<file path="config.mk">
export PLATFORM = asap7
export DESIGN_NAME = shift_sched
export DESIGN_NICKNAME = d
export VERILOG_FILES = /design/src/rtl/shift_sched.sv
export SDC_FILE = /design/constraint.sdc
export NUM_CORES = 1
export LEC_CHECK = 0
export BUFFER_PORTS_ARGS = -buffer_cell BUFx2_ASAP7_75t_R
export CORE_UTILIZATION = 46
export CORNER = TC
export DETAILED_ROUTE_END_ITERATION = 7
export GPL_ROUTABILITY_DRIVEN = 0
export PLACE_DENSITY = 0.77
export SLEW_MARGIN = 20
export SYNTH_ARGS = -nofsm -noshare
export SYNTH_HDL_FRONTEND = slang
export SYNTH_SLANG_ARGS = --single-unit
</file>
<file path="constraint.sdc">
# times in ps, capacitances in fF
create_clock -name clk -period 210 [get_ports clk]
set_input_delay 42 -clock clk [delete_from_list [all_inputs] [get_ports clk]]
set_output_delay 42 -clock clk [all_outputs]
set_load 1 [all_outputs]
</file>
<file path="src/rtl/shift_sched.sv">
// Round-robin scheduler sharing one pipelined left shifter between two requesters.
// Optional grant counters are enabled with SHIFT_SCHED_STATS_EN.
module shift_sched #(
  parameter int LAT = 5
) (
  input  logic        clk,
  input  logic        rst,
  input  logic        req0_valid,
  output logic        req0_ready,
  input  logic [31:0] req0_data,
  input  logic [4:0]  req0_amt,
  input  logic        req1_valid,
  output logic        req1_ready,
  input  logic [31:0] req1_data,
  input  logic [4:0]  req1_amt,
  output logic        sh_valid_o,
  output logic [31:0] sh_data_o,
  output logic [4:0]  sh_amt_o,
  input  logic [31:0] sh_result_i,
  output logic        rsp0_valid,
  output logic        rsp1_valid,
  output logic [31:0] rsp_data,
  input  logic        drain_i,
  output logic        drained_o
`ifdef SHIFT_SCHED_STATS_EN
  ,
  output logic [15:0] stat0_cnt,
  output logic [15:0] stat1_cnt
`endif
);

  typedef enum logic [1:0] {
    ST_RUN     = 2'd0,
    ST_DRAIN   = 2'd1,
    ST_DRAINED = 2'd2
  } state_e;

  state_e          state_r;
  state_e          state_next_s;
  logic            last_r;
  logic            grant_v_s;
  logic            grant_id_s;
  logic            run_s;
  logic            hs_s;
  logic            busy_s;
  logic [LAT-1:0]  pipe_v_r;
  logic [LAT-1:0]  pipe_id_r;
  logic [31:0]     data_r;
  logic [4:0]      amt_r;
  logic            rsp0_r;
  logic            rsp1_r;
  logic [31:0]     rsp_data_r;
  logic            drained_r;

  // Round-robin pick: with both valid, the requester that did not win last time goes.
  always_comb begin
    grant_v_s  = 1'b0;
    grant_id_s = 1'b0;
    if (req0_valid && req1_valid) begin
      grant_v_s  = 1'b1;
      grant_id_s = ~last_r;
    end else if (req0_valid) begin
      grant_v_s  = 1'b1;
      grant_id_s = 1'b0;
    end else if (req1_valid) begin
      grant_v_s  = 1'b1;
      grant_id_s = 1'b1;
    end else begin
      grant_v_s  = 1'b0;
      grant_id_s = 1'b0;
    end
  end

  assign run_s      = (state_r == ST_RUN);
  assign hs_s       = grant_v_s && run_s;
  assign req0_ready = hs_s && !grant_id_s;
  assign req1_ready = hs_s && grant_id_s;
  assign busy_s     = (|pipe_v_r) || rsp0_r || rsp1_r;

  // Drain control: leave DRAIN as soon as the request drops, even if not yet empty.
  always_comb begin
    state_next_s = state_r;
    case (state_r)
      ST_RUN: begin
        if (drain_i) state_next_s = ST_DRAIN;
        else         state_next_s = ST_RUN;
      end
      ST_DRAIN: begin
        if (!drain_i)     state_next_s = ST_RUN;
        else if (!busy_s) state_next_s = ST_DRAINED;
        else              state_next_s = ST_DRAIN;
      end
      ST_DRAINED: begin
        if (!drain_i) state_next_s = ST_RUN;
        else          state_next_s = ST_DRAINED;
      end
      default: state_next_s = ST_RUN;
    endcase
  end

  // State register, arbitration pointer and drained flag.
  always_ff @(posedge clk) begin
    if (rst) begin
      state_r   <= ST_RUN;
      last_r    <= 1'b1;
      drained_r <= 1'b0;
    end else begin
      state_r   <= state_next_s;
      drained_r <= (state_next_s == ST_DRAINED);
      if (hs_s) last_r <= grant_id_s;
    end
  end

  // Issue register and ID pipeline; stage 0 doubles as the shifter's valid.
  always_ff @(posedge clk) begin
    if (rst) begin
      data_r    <= 32'd0;
      amt_r     <= 5'd0;
      pipe_v_r  <= '0;
      pipe_id_r <= '0;
    end else begin
      if (hs_s) begin
        data_r <= grant_id_s ? req1_data : req0_data;
        amt_r  <= grant_id_s ? req1_amt  : req0_amt;
      end
      pipe_v_r[0]  <= hs_s;
      pipe_id_r[0] <= grant_id_s;
      for (int i = 1; i < LAT; i++) begin
        pipe_v_r[i]  <= pipe_v_r[i-1];
        pipe_id_r[i] <= pipe_id_r[i-1];
      end
    end
  end

  // Response capture: the shifter output is only trusted when the tail tag is live.
  always_ff @(posedge clk) begin
    if (rst) begin
      rsp0_r     <= 1'b0;
      rsp1_r     <= 1'b0;
      rsp_data_r <= 32'd0;
    end else begin
      rsp0_r <= pipe_v_r[LAT-1] && !pipe_id_r[LAT-1];
      rsp1_r <= pipe_v_r[LAT-1] &&  pipe_id_r[LAT-1];
      if (pipe_v_r[LAT-1]) rsp_data_r <= sh_result_i;
    end
  end

  assign sh_valid_o = pipe_v_r[0];
  assign sh_data_o  = data_r;
  assign sh_amt_o   = amt_r;
  assign rsp0_valid = rsp0_r;
  assign rsp1_valid = rsp1_r;
  assign rsp_data   = rsp_data_r;
  assign drained_o  = drained_r;

`ifdef SHIFT_SCHED_STATS_EN
  logic [15:0] stat0_r;
  logic [15:0] stat1_r;

  function automatic logic [15:0] sat_inc(input logic [15:0] v);
    return (v == 16'hFFFF) ? v : v + 16'd1;
  endfunction

  // Saturating per-requester grant counters.
  always_ff @(posedge clk) begin
    if (rst) begin
      stat0_r <= 16'd0;
      stat1_r <= 16'd0;
    end else begin
      if (req0_ready) stat0_r <= sat_inc(stat0_r);
      if (req1_ready) stat1_r <= sat_inc(stat1_r);
    end
  end

  assign stat0_cnt = stat0_r;
  assign stat1_cnt = stat1_r;
`endif

endmodule
</file>
==> flow_metrics.py, run 1 <==
metrics = {
    "run_status": {
        "outcome": "finished, violations left",
        "failing_checks": "setup timing",
    },
    "setup_path": {
        "cp_cell_sequence": "BUFx6f, AND2x4, OA211x2, BUFx3",
        "timing.critical_path.slowest_cell_delay_ps": 70,
        "critical_path.slowest_cell": "DFFHQNx1",
        "rrSetupSlack_ps": -47,
        "timing.rr.end": "sh_data_o[20]",
        "rr_worst_depth": 6,
        "cp.arrival_ps": 238,
        "timing.critical_path.to_type": "output port",
        "worst_setup_path_startpoint": "state_r[1]",
        "crit_required_ps": 168,
        "worstPathMaxFanout": 4,
        "timing.rr.start": "state_r[1]",
        "startpoint_type": "flip-flop",
        "crit_path_kind": "reg2out",
    },
    "placed_design": {
        "portBuffers": 185,
        "dpl.hpwl_um": 1110,
        "placedCellCount": 744,
    },
    "yosys": {
        "synth_commonest_cells": "DFFHQNx1 (84), INVx1 (78), AND3x1 (76), OA211x2 (73), NOR2x1 (47)",
        "mappedNetlistNets": 598,
        "post_synth_instance_area_um2": 63.0,
        "synth-simple-area-share_pct": 23.3,
        "post-synth-top-area-fraction_pct": 38.9,
        "postSynthCellCount": 487,
        "synth.distinct_cells": 16,
        "yosysTopAreaCell": "DFFHQNx1",
        "ys_top_cells_by_area": "DFFHQNx1 (39%), OA211x2 (14%), OA31x2 (13%), AND3x1 (11%), NOR2x1 (6.5%)",
        "sequential_to_total_area_share_from_yosys_stat_pct": 38.9,
        "postSynth.asyncResetShare_pct": 0,
        "yosysMostFrequentCell": "DFFHQNx1",
        "synth_comb_area_leader": "compound AO/OA/AOI/OAI gates",
        "yosys_warnings": 1,
        "yosys.area_share.xor_xnor_pct": 0,
        "synth_area_per_cell_um2": 0.129,
        "ys_ff_latch": 84,
        "synthAdderAreaFrac_pct": 0,
        "ys.flop_type": "DFFHQNx1",
        "synth_compound_gate_area_share_pct": 26.3,
    },
    "power": {
        "power_density_mw_per_mm2": 13000,
        "vdd_drop_max_mv": 7.42,
        "total_leakage_power_nw": 87.0,
    },
    "detailed_routing": {
        "remaining_drc_errors": 0,
        "wl_m4_um": 173,
        "drt_pass1_iterations": 4,
        "initialDrtViolationCount": 108,
        "route.detailed.wl_per_inst_um": 1.94,
        "drt-m2-wl_um": 562,
        "postRouteWirelength_um": 1520,
        "post_drt_via_cell_ratio": 6.51,
        "m3WireLength_um": 691,
        "via_count": 5090,
        "drt.antenna.violating_nets": 0,
    },
    "die": {
        "floorplan.core_area_um2": 135,
        "core.rowCount": 43,
        "die_h_um": 13.7,
        "initial_utilization_pct": 46.5,
        "fp.dieW_um": 13.7,
        "die_footprint_um2": 188,
        "top_level_ports": 186,
    },
    "sta": {
        "rsz0062_at_grt": "yes",
        "timing.final.hold_violations": 0,
        "min_period_ps": 280,
        "layout_setup_ws_ps": -70.4,
        "fin_hold_ws_ps": 11.1,
        "max_freq_mhz": 3570,
        "slew-limit-headroom_pct": 79.1,
        "report.final.setup_viol": 42,
        "maxSlewViolCount": 0,
        "worst_clock_skew_ps": 4.04,
        "timing_worst_slew_pin_value_ps": 67.0,
        "final_min_period_over_clock_period_pct": 134,
    },
    "clocking": {
        "cts_max_path_buffers": 2,
        "buffer_cell_driving_the_clock_tree_root": "BUFx4",
        "cts_sinks": 84,
        "hold_buffers": 0,
        "clkTransAtPathRegs_ps": 25,
        "worstSkewPairLatency_ps": 63,
        "numCtsBuffers": 9,
        "clock_tree.htree_level_count": 3,
        "clock_tree_from_tritoncts": "built",
    },
    "final_layout": {
        "final_nets": 802,
        "layout.cells.non_filler": 782,
        "layout-drive-gt1-share_pct": 63.4,
        "diodes": 0,
        "synthToLayoutAreaGrowth_pct": 39.1,
        "fillCellCount": 622,
    },
    "worst_hold_path": {
        "whs_path_depth": 4,
        "worstHoldEndpoint": "state_r[0]",
        "min-delay-path-class": "in2reg",
        "timing.hold.worst.start": "drain_i",
    },
    "grt": {
        "grt_pass1_vias": 4883,
        "grt_util_all_layers_pct": 9.32,
        "overflow": 0,
        "grt_max_degree": 74,
        "first_pass_grt_wire_length_um": 2290,
    },
    "flow_run": {
        "max_cap_violations": 0,
    },
}
cell usage in the layout (no fill, tap or decap):
cell type and count:
NAND2x1 1, NOR2x2 35, OR2x2 32, INVx3 2
AND2x2 3, BUFx10 2, AND4x1 2, DFFHQNx1 84
AND2x4 2, AND3x1 75, INVx1 77, INVx5 1
NOR2x1 12, BUFx2 154, AND3x4 1, BUFx6f 23
AND5x1 1, OR3x1 3, BUFx12f 8, OA31x2 37
INVx2 1, BUFx24 1, BUFx3 56, BUFx4f 1
OA211x2 73, BUFx4 9
critical path, delay by kind of cell (launching register included):
kind            cells  cell delay (ps)
simple gates        1               17
compound gates      1               39
buf+inv             2               48
flops               1               70
repair_timing:
| item | CTS | global route |
|---|---|---|
| gates cloned | 1 | 4 |
| hold endpoints to repair | 0 | 0 |
| setup buffers | 3 | 15 |
| resized for setup | 13 | 95 |
| pin swaps | 4 | 5 |
| setup endpoints to repair | 39 | 45 |
cell type report:
type	count	area [um2]	area share, %
inverters	79	3.53	4.02
flip-flops and latches	84	24.5	27.9
clock buffers	14	1.82	2.08
well taps	86	2.51	2.86
multi-input cells	277	33.5	38.3
clock inverters	2	0.146	0.166
repair buffers	240	21.6	24.7
state kept, by name, indices dropped and copies added (netlist names):
register / count
pipe_id_r: 5
last_r: 1
rsp0_valid: 1
rsp_data: 32
pipe_v_r: 5
sh_data_o: 32
rsp1_valid: 1
state_r: 2
sh_amt_o: 5
metal layers:
layer / share of wire [%] / track usage (%)
M5: 5.9 / 4.58
M6: 0 / 0
M7: 0 / 0
M2: 37 / 20.9
M3: 46 / 17.2
M4: 11 / 3.12
stage by stage:
stage / instance area [um2] / setup TNS [ps] / setup WS, ps / power [W] / util (%)
2_1_floorplan: 63.3 / -102 / -5.29 / 0.000695 / -
3_3_place_gp: 79.2 / -107 / -5.70 / 0.000774 / 58.5
3_5_place_dp: 79.2 / -279 / -10.5 / 0.000776 / 58.5
4_1_cts: 82.1 / -710 / -69.7 / 0.00109 / 60.6
5_1_grt: 87.7 / -1934 / -77.3 / 0.00117 / 64.8
6_report: 87.7 / -1667 / -70.4 / 0.00114 / 64.8
cell families after synthesis:
| family | after synthesis |
|---|---|
| AOI/OAI and AO/OA | 110 |
| buffers and inverters | 126 |
| and+or+nand+nor | 167 |
| DFF | 84 |
how the worst max path moves through the flow:
stage,end,slack (ps),cells past startpoint
final,req1_ready,-70,4
after global routing,req1_ready,-77,4
after CTS,req1_ready,-70,4
after detailed placement,sh_data_o[1],-10,4
after global placement,req0_ready,-6,4
after floorplan,sh_data_o[10],-5,5
power breakdown:
part / internal, W / leakage (nW) / total [W] / switching (W)
clock network: 0.000166 / 2.52 / 0.000324 / 0.000158
logic: 0.000171 / 65.8 / 0.000292 / 0.000121
registers: 0.000504 / 18.7 / 0.000526 / 0.0000227
total: 0.000840 / 87.0 / 0.00114 / 0.000302
Note: power is estimated with default switching activity, not from simulation.
==> run 2, diff against run 1 <==
- MAX_ROUTING_LAYER: default -> M5
==> run 2 against run 1 <==
Worst setup slack better by 0.95 ps. Die area unchanged. Combinational power decreased by 2%. Clock skew is 0.57 ps higher. Register-to-register slack worse by 5 ps. The flow still finishes with violations (setup timing). Cell count fell by 0.26%. Fmax increased by 0.34%. Wire length rose by 1.3%.
==> flow_metrics.py, run 2 (same netlist as run 1, synthesis figures left out) <==
metrics = {
    "run_status": {
        "outcome": "finished, violations left",
        "failing_checks": "setup timing",
    },
    "setup_path": {
        "startpoint_type": "flip-flop",
        "rr_worst_depth": 6,
        "cp.arrival_ps": 237,
        "timing.rr.start": "state_r[1]",
        "timing.rr.end": "sh_data_o[9]",
        "crit_required_ps": 168,
        "rrSetupSlack_ps": -52,
        "crit_path_kind": "reg2out",
        "timing.critical_path.to_type": "output port",
        "worstPathMaxFanout": 4,
    },
    "detailed_routing": {
        "post_drt_via_cell_ratio": 6.58,
        "remaining_drc_errors": 0,
        "initialDrtViolationCount": 108,
        "route.detailed.wl_per_inst_um": 1.97,
        "drt_pass1_iterations": 3,
        "m3WireLength_um": 716,
        "via_count": 5135,
        "wl_m4_um": 136,
        "drt-m2-wl_um": 599,
        "postRouteWirelength_um": 1540,
        "drt.antenna.violating_nets": 0,
    },
    "clocking": {
        "buffer_cell_driving_the_clock_tree_root": "BUFx4",
        "worstSkewPairLatency_ps": 64,
        "hold_buffers": 0,
        "clock_tree_from_tritoncts": "built",
        "cts_sinks": 84,
        "clock_tree.htree_level_count": 3,
        "cts_max_path_buffers": 2,
        "numCtsBuffers": 9,
        "clkTransAtPathRegs_ps": 27,
    },
    "final_layout": {
        "register_area_um2": 24.5,
        "diodes": 0,
        "synthToLayoutAreaGrowth_pct": 38.3,
        "layout_commonest_cell": "BUFx2",
        "layout_common_cells": "BUFx2 (161), DFFHQNx1 (84), INVx1 (76)",
        "layout.cells.non_filler": 780,
        "multiInputGateArea_um2": 33.1,
        "final_nets": 800,
        "fillCellCount": 667,
        "finish.instance_area_um2": 87.2,
        "layout-drive-gt1-share_pct": 62.1,
    },
    "die": {
        "core.rowCount": 43,
        "floorplan.core_area_um2": 135,
        "die_footprint_um2": 188,
        "fp.dieW_um": 13.7,
        "top_level_ports": 186,
        "initial_utilization_pct": 46.5,
        "die_h_um": 13.7,
    },
    "grt": {
        "grt_pass1_vias": 4873,
        "overflow": 0,
        "grt_util_all_layers_pct": 12.2,
        "first_pass_grt_wire_length_um": 2310,
        "grt_max_degree": 74,
    },
    "sta": {
        "timing_worst_slew_pin_value_ps": 76.6,
        "final_min_period_over_clock_period_pct": 133,
        "layout_setup_ws_ps": -69.5,
        "max_freq_mhz": 3580,
        "worst_clock_skew_ps": 4.61,
        "report.final.setup_viol": 42,
        "tns_ps": -1773,
        "maxSlewViolCount": 0,
        "rsz0062_at_grt": "yes",
        "min_period_ps": 279,
        "timing.final.hold_violations": 0,
        "slew-limit-headroom_pct": 76.1,
    },
    "placed_design": {
        "placedCellCount": 744,
        "postPlaceCellArea_um2": 79.2,
        "dpl.hpwl_um": 1110,
        "portBuffers": 185,
    },
    "worst_hold_path": {
        "timing.hold.worst.start": "req0_data[9]",
        "whs_path_depth": 3,
        "min-delay-path-class": "in2reg",
        "worstHoldEndpoint": "sh_data_o[9]",
    },
    "flow_run": {
        "max_cap_violations": 0,
    },
    "power": {
        "power_density_mw_per_mm2": 13200,
        "total_leakage_power_nw": 86.4,
        "vdd_drop_max_mv": 4.92,
    },
}
[run 2: cell types whose count changed in the layout (fill, tap and decap cells not counted), sizes merged]
cell | previous run | this run
BUF | 254 | 253
INV | 81 | 80
[run 2: power by group]
part           total, W  switching (W)  leakage [nW]  internal [W]
registers      0.000525      0.0000210          18.7      0.000504
clock network  0.000345       0.000157          2.82      0.000188
logic          0.000285       0.000119          64.9      0.000166
[run 2: repair_timing]
action,in CTS,in global routing
pin swaps,2,7
setup buffers,2,13
gates resized for setup,13,80
cloned,2,4
endpoints found under the setup margin,39,44
[run 2: worst max-delay path by stage]
| stage | to | slack, ps | from | cells after the start |
|---|---|---|---|---|
| final | req1_ready | -69 | state_r[1] | 4 |
| after global routing | req1_ready | -77 | state_r[1] | 4 |
| after CTS | req1_ready | -72 | state_r[1] | 4 |
| after detailed placement | sh_data_o[5] | -10 | state_r[1] | 4 |
| after global placement | req0_ready | -6 | state_r[1] | 4 |
| after floorplan | sh_data_o[10] | -5 | state_r[1] | 5 |
[run 2: critical path: stages, from the launching register on]
cell and delay (ps):
DFFHQNx1 70, BUFx6f 28, AND2x4 18, OA211x2 37, BUFx3 21
[run 2: final cells by class]
type                       count  area share, %
sequential                    84           28.1
inverter                      79           4.08
clock buffer                  15           2.38
timing repair buffer         238           24.5
tap                           86           2.88
multi-input combinational    277           38.0
clock inverter                 1         0.0836
[run 2: metrics by stage]
step                setup slack [ps]  hold WS, ps  power, W  util [%]
floorplan                      -5.29         48.9  0.000695         -
global placement               -5.84         49.6  0.000774      58.5
detailed placement             -9.90         49.6  0.000776      58.5
CTS                            -71.5         10.9   0.00111      60.8
global route                   -76.9         7.36   0.00119      64.4
finish                         -69.5         12.9   0.00115      64.4
[run 2: per-layer routing]
layer	track usage [%]	vias to the layer above	part of all wire [%]
M1	-	2048	-
M2	21.9	2638	39
M3	17.5	348	47
M4	2.19	101	8.9
M5	4.28	0	5.5
M6	-	0	0
M7	-	-	0
==> run 3, diff against run 2 <==
- PLACE_DENSITY: 0.77 -> 0.8
==> run 3 against run 2 <==
The flow still finishes with violations (setup timing). Core utilization down 3.4 points. Critical path depth unchanged. Highest routed layer unchanged. Largest cell class unchanged. First-iteration DRC count grew 25%. Combinational power decreased by 12%. Wire length fell by 2.2%. Sequential power decreased by 0.8%. Hold slack got worse by 2.2 ps. Non-clock buffer count decreased by 11.
==> flow_metrics.py, run 3 (same netlist as run 1, synthesis figures left out) <==
metrics = {
    "run_status": {
        "outcome": "finished, violations left",
        "failing_checks": "setup timing",
    },
    "sta": {
        "slew-limit-headroom_pct": 79.0,
        "final_min_period_over_clock_period_pct": 131,
        "max_freq_mhz": 3640,
        "min_period_ps": 275,
        "rsz0062_at_grt": "yes",
        "timing.final.hold_violations": 0,
        "timing_worst_slew_pin_value_ps": 67.1,
        "worst_clock_skew_ps": 4.78,
        "maxSlewViolCount": 0,
        "layout_setup_ws_ps": -65.1,
        "report.final.setup_viol": 39,
    },
    "grt": {
        "grt_max_degree": 41,
        "grt.m3_usage_pct": 18.0,
        "grt_util_all_layers_pct": 12.4,
        "first_pass_grt_wire_length_um": 2350,
        "overflow": 0,
        "grt_busiest_layer": "M2",
        "use_m4_pct": 2.89,
        "grtUsagem2_pct": 21.4,
        "grt_pass1_vias": 4923,
    },
    "die": {
        "die_h_um": 13.7,
        "fp.dieW_um": 13.7,
        "core.rowCount": 43,
        "die_footprint_um2": 188,
        "initial_utilization_pct": 46.5,
        "floorplan.core_area_um2": 135,
        "top_level_ports": 186,
    },
    "final_layout": {
        "layout.cells.non_filler": 767,
        "fillCellCount": 652,
        "layout_common_cells": "BUFx2 (185), DFFHQNx1 (84), INVx1 (76)",
        "layout-drive-gt1-share_pct": 57.6,
        "final_nets": 789,
        "layout_commonest_cell": "BUFx2",
        "diodes": 0,
        "synthToLayoutAreaGrowth_pct": 31.0,
    },
    "setup_path": {
        "timing.critical_path.to_type": "output port",
        "crit_path_kind": "reg2out",
        "worstPathMaxFanout": 4,
        "crit_required_ps": 168,
        "startpoint_type": "flip-flop",
        "cp.arrival_ps": 233,
    },
    "detailed_routing": {
        "postRouteWirelength_um": 1500,
        "route.detailed.wl_per_inst_um": 1.96,
        "drt_pass1_iterations": 6,
        "via_count": 5038,
        "post_drt_via_cell_ratio": 6.57,
        "remaining_drc_errors": 0,
        "drt.antenna.violating_nets": 0,
        "initialDrtViolationCount": 135,
    },
    "clocking": {
        "clock_tree_from_tritoncts": "built",
        "hold_buffers": 0,
        "cts_sinks": 84,
        "clock_tree.htree_level_count": 3,
        "numCtsBuffers": 9,
        "buffer_cell_driving_the_clock_tree_root": "BUFx4",
        "worstSkewPairLatency_ps": 64,
        "cts_max_path_buffers": 2,
        "clkTransAtPathRegs_ps": 26,
    },
    "power": {
        "power_density_mw_per_mm2": 12700,
        "total_leakage_power_nw": 79.1,
        "vdd_drop_max_mv": 4.90,
    },
    "placed_design": {
        "portBuffers": 185,
        "dpl_worst_slack_ps": -11.8,
        "dpl.hpwl_um": 1150,
        "placedCellCount": 744,
    },
    "flow_run": {
        "max_cap_violations": 0,
    },
    "worst_hold_path": {
        "min-delay-path-class": "in2reg",
    },
}
## run 3: cell count changes in the layout (fill, tap and decap cells not counted), moves of 2 or more
cell / before / now
BUFx6f: 22 / 19
BUFx4f: 3 / 1
BUFx3: 46 / 20
BUFx2: 161 / 185
NOR2x1: 22 / 47
NOR2x2: 25 / 0
BUFx12f: 8 / 4
INVx2: 1 / 3
## run 3: area by class of cell
cell class | count | area, um2 | share of cell area (%)
clock buffers | 13 | 1.47 | 1.78
clock inverters | 1 | 0.0729 | 0.0883
inverters | 79 | 3.50 | 4.24
multi-input cells | 277 | 31.5 | 38.2
flip-flops and latches | 84 | 24.5 | 29.7
well taps | 86 | 2.51 | 3.04
repair buffers | 227 | 19.0 | 23.0
## run 3: final timing paths
kind	cells after the start	to	slack [ps]	startpoint
worst min register to register	1	pipe_id_r[4]	48	pipe_id_r[3]
worst max-delay path	4	req1_ready	-65	state_r[0]
worst max register to register	6	sh_data_o[16]	-23	state_r[0]
worst min-delay path	4	state_r[0]	11	drain_i
## run 3: worst max-delay path, cell delays in order (launching register included)
cell and delay [ps]:
DFFHQNx1 69, BUFx6f 27, AND2x4 17, OA211x2 35
BUFx3 20
## run 3: per-stage QoR
step | utilization, % | setup TNS (ps) | instance area (um2) | hold slack [ps] | total power, W
2_1_floorplan | - | -102 | 63.3 | 48.9 | 0.000695
3_3_place_gp | 58.3 | -90.0 | 79.0 | 49.4 | 0.000772
3_5_place_dp | 58.3 | -235 | 79.0 | 49.7 | 0.000775
4_1_cts | 60.7 | -797 | 82.2 | 9.98 | 0.00105
5_1_grt | 61.0 | -949 | 82.6 | 9.43 | 0.00108
6_report | 61.0 | -777 | 82.6 | 10.8 | 0.00105
## run 3: power breakdown
group	internal (W)	switching, W
Sequential	0.000504	0.0000170
Combinational	0.000145	0.000107
Clock	0.000128	0.000148
Total	0.000777	0.000273
## run 3: layer usage
layer,vias up,wire [um],part of all wire (%)
M1,2024,-,-
M2,2566,593,39
M3,351,680,45
M4,97,137,9.1
M5,0,90,6.0
M6,0,0,0
M7,-,0,0
## run 3: repair_timing
action	CTS	global route
hold endpoints to repair	0	0
setup endpoints to repair	37	42
cloned	2	0
pin swaps	41	3
setup buffers	7	3
gates resized for setup	23	7
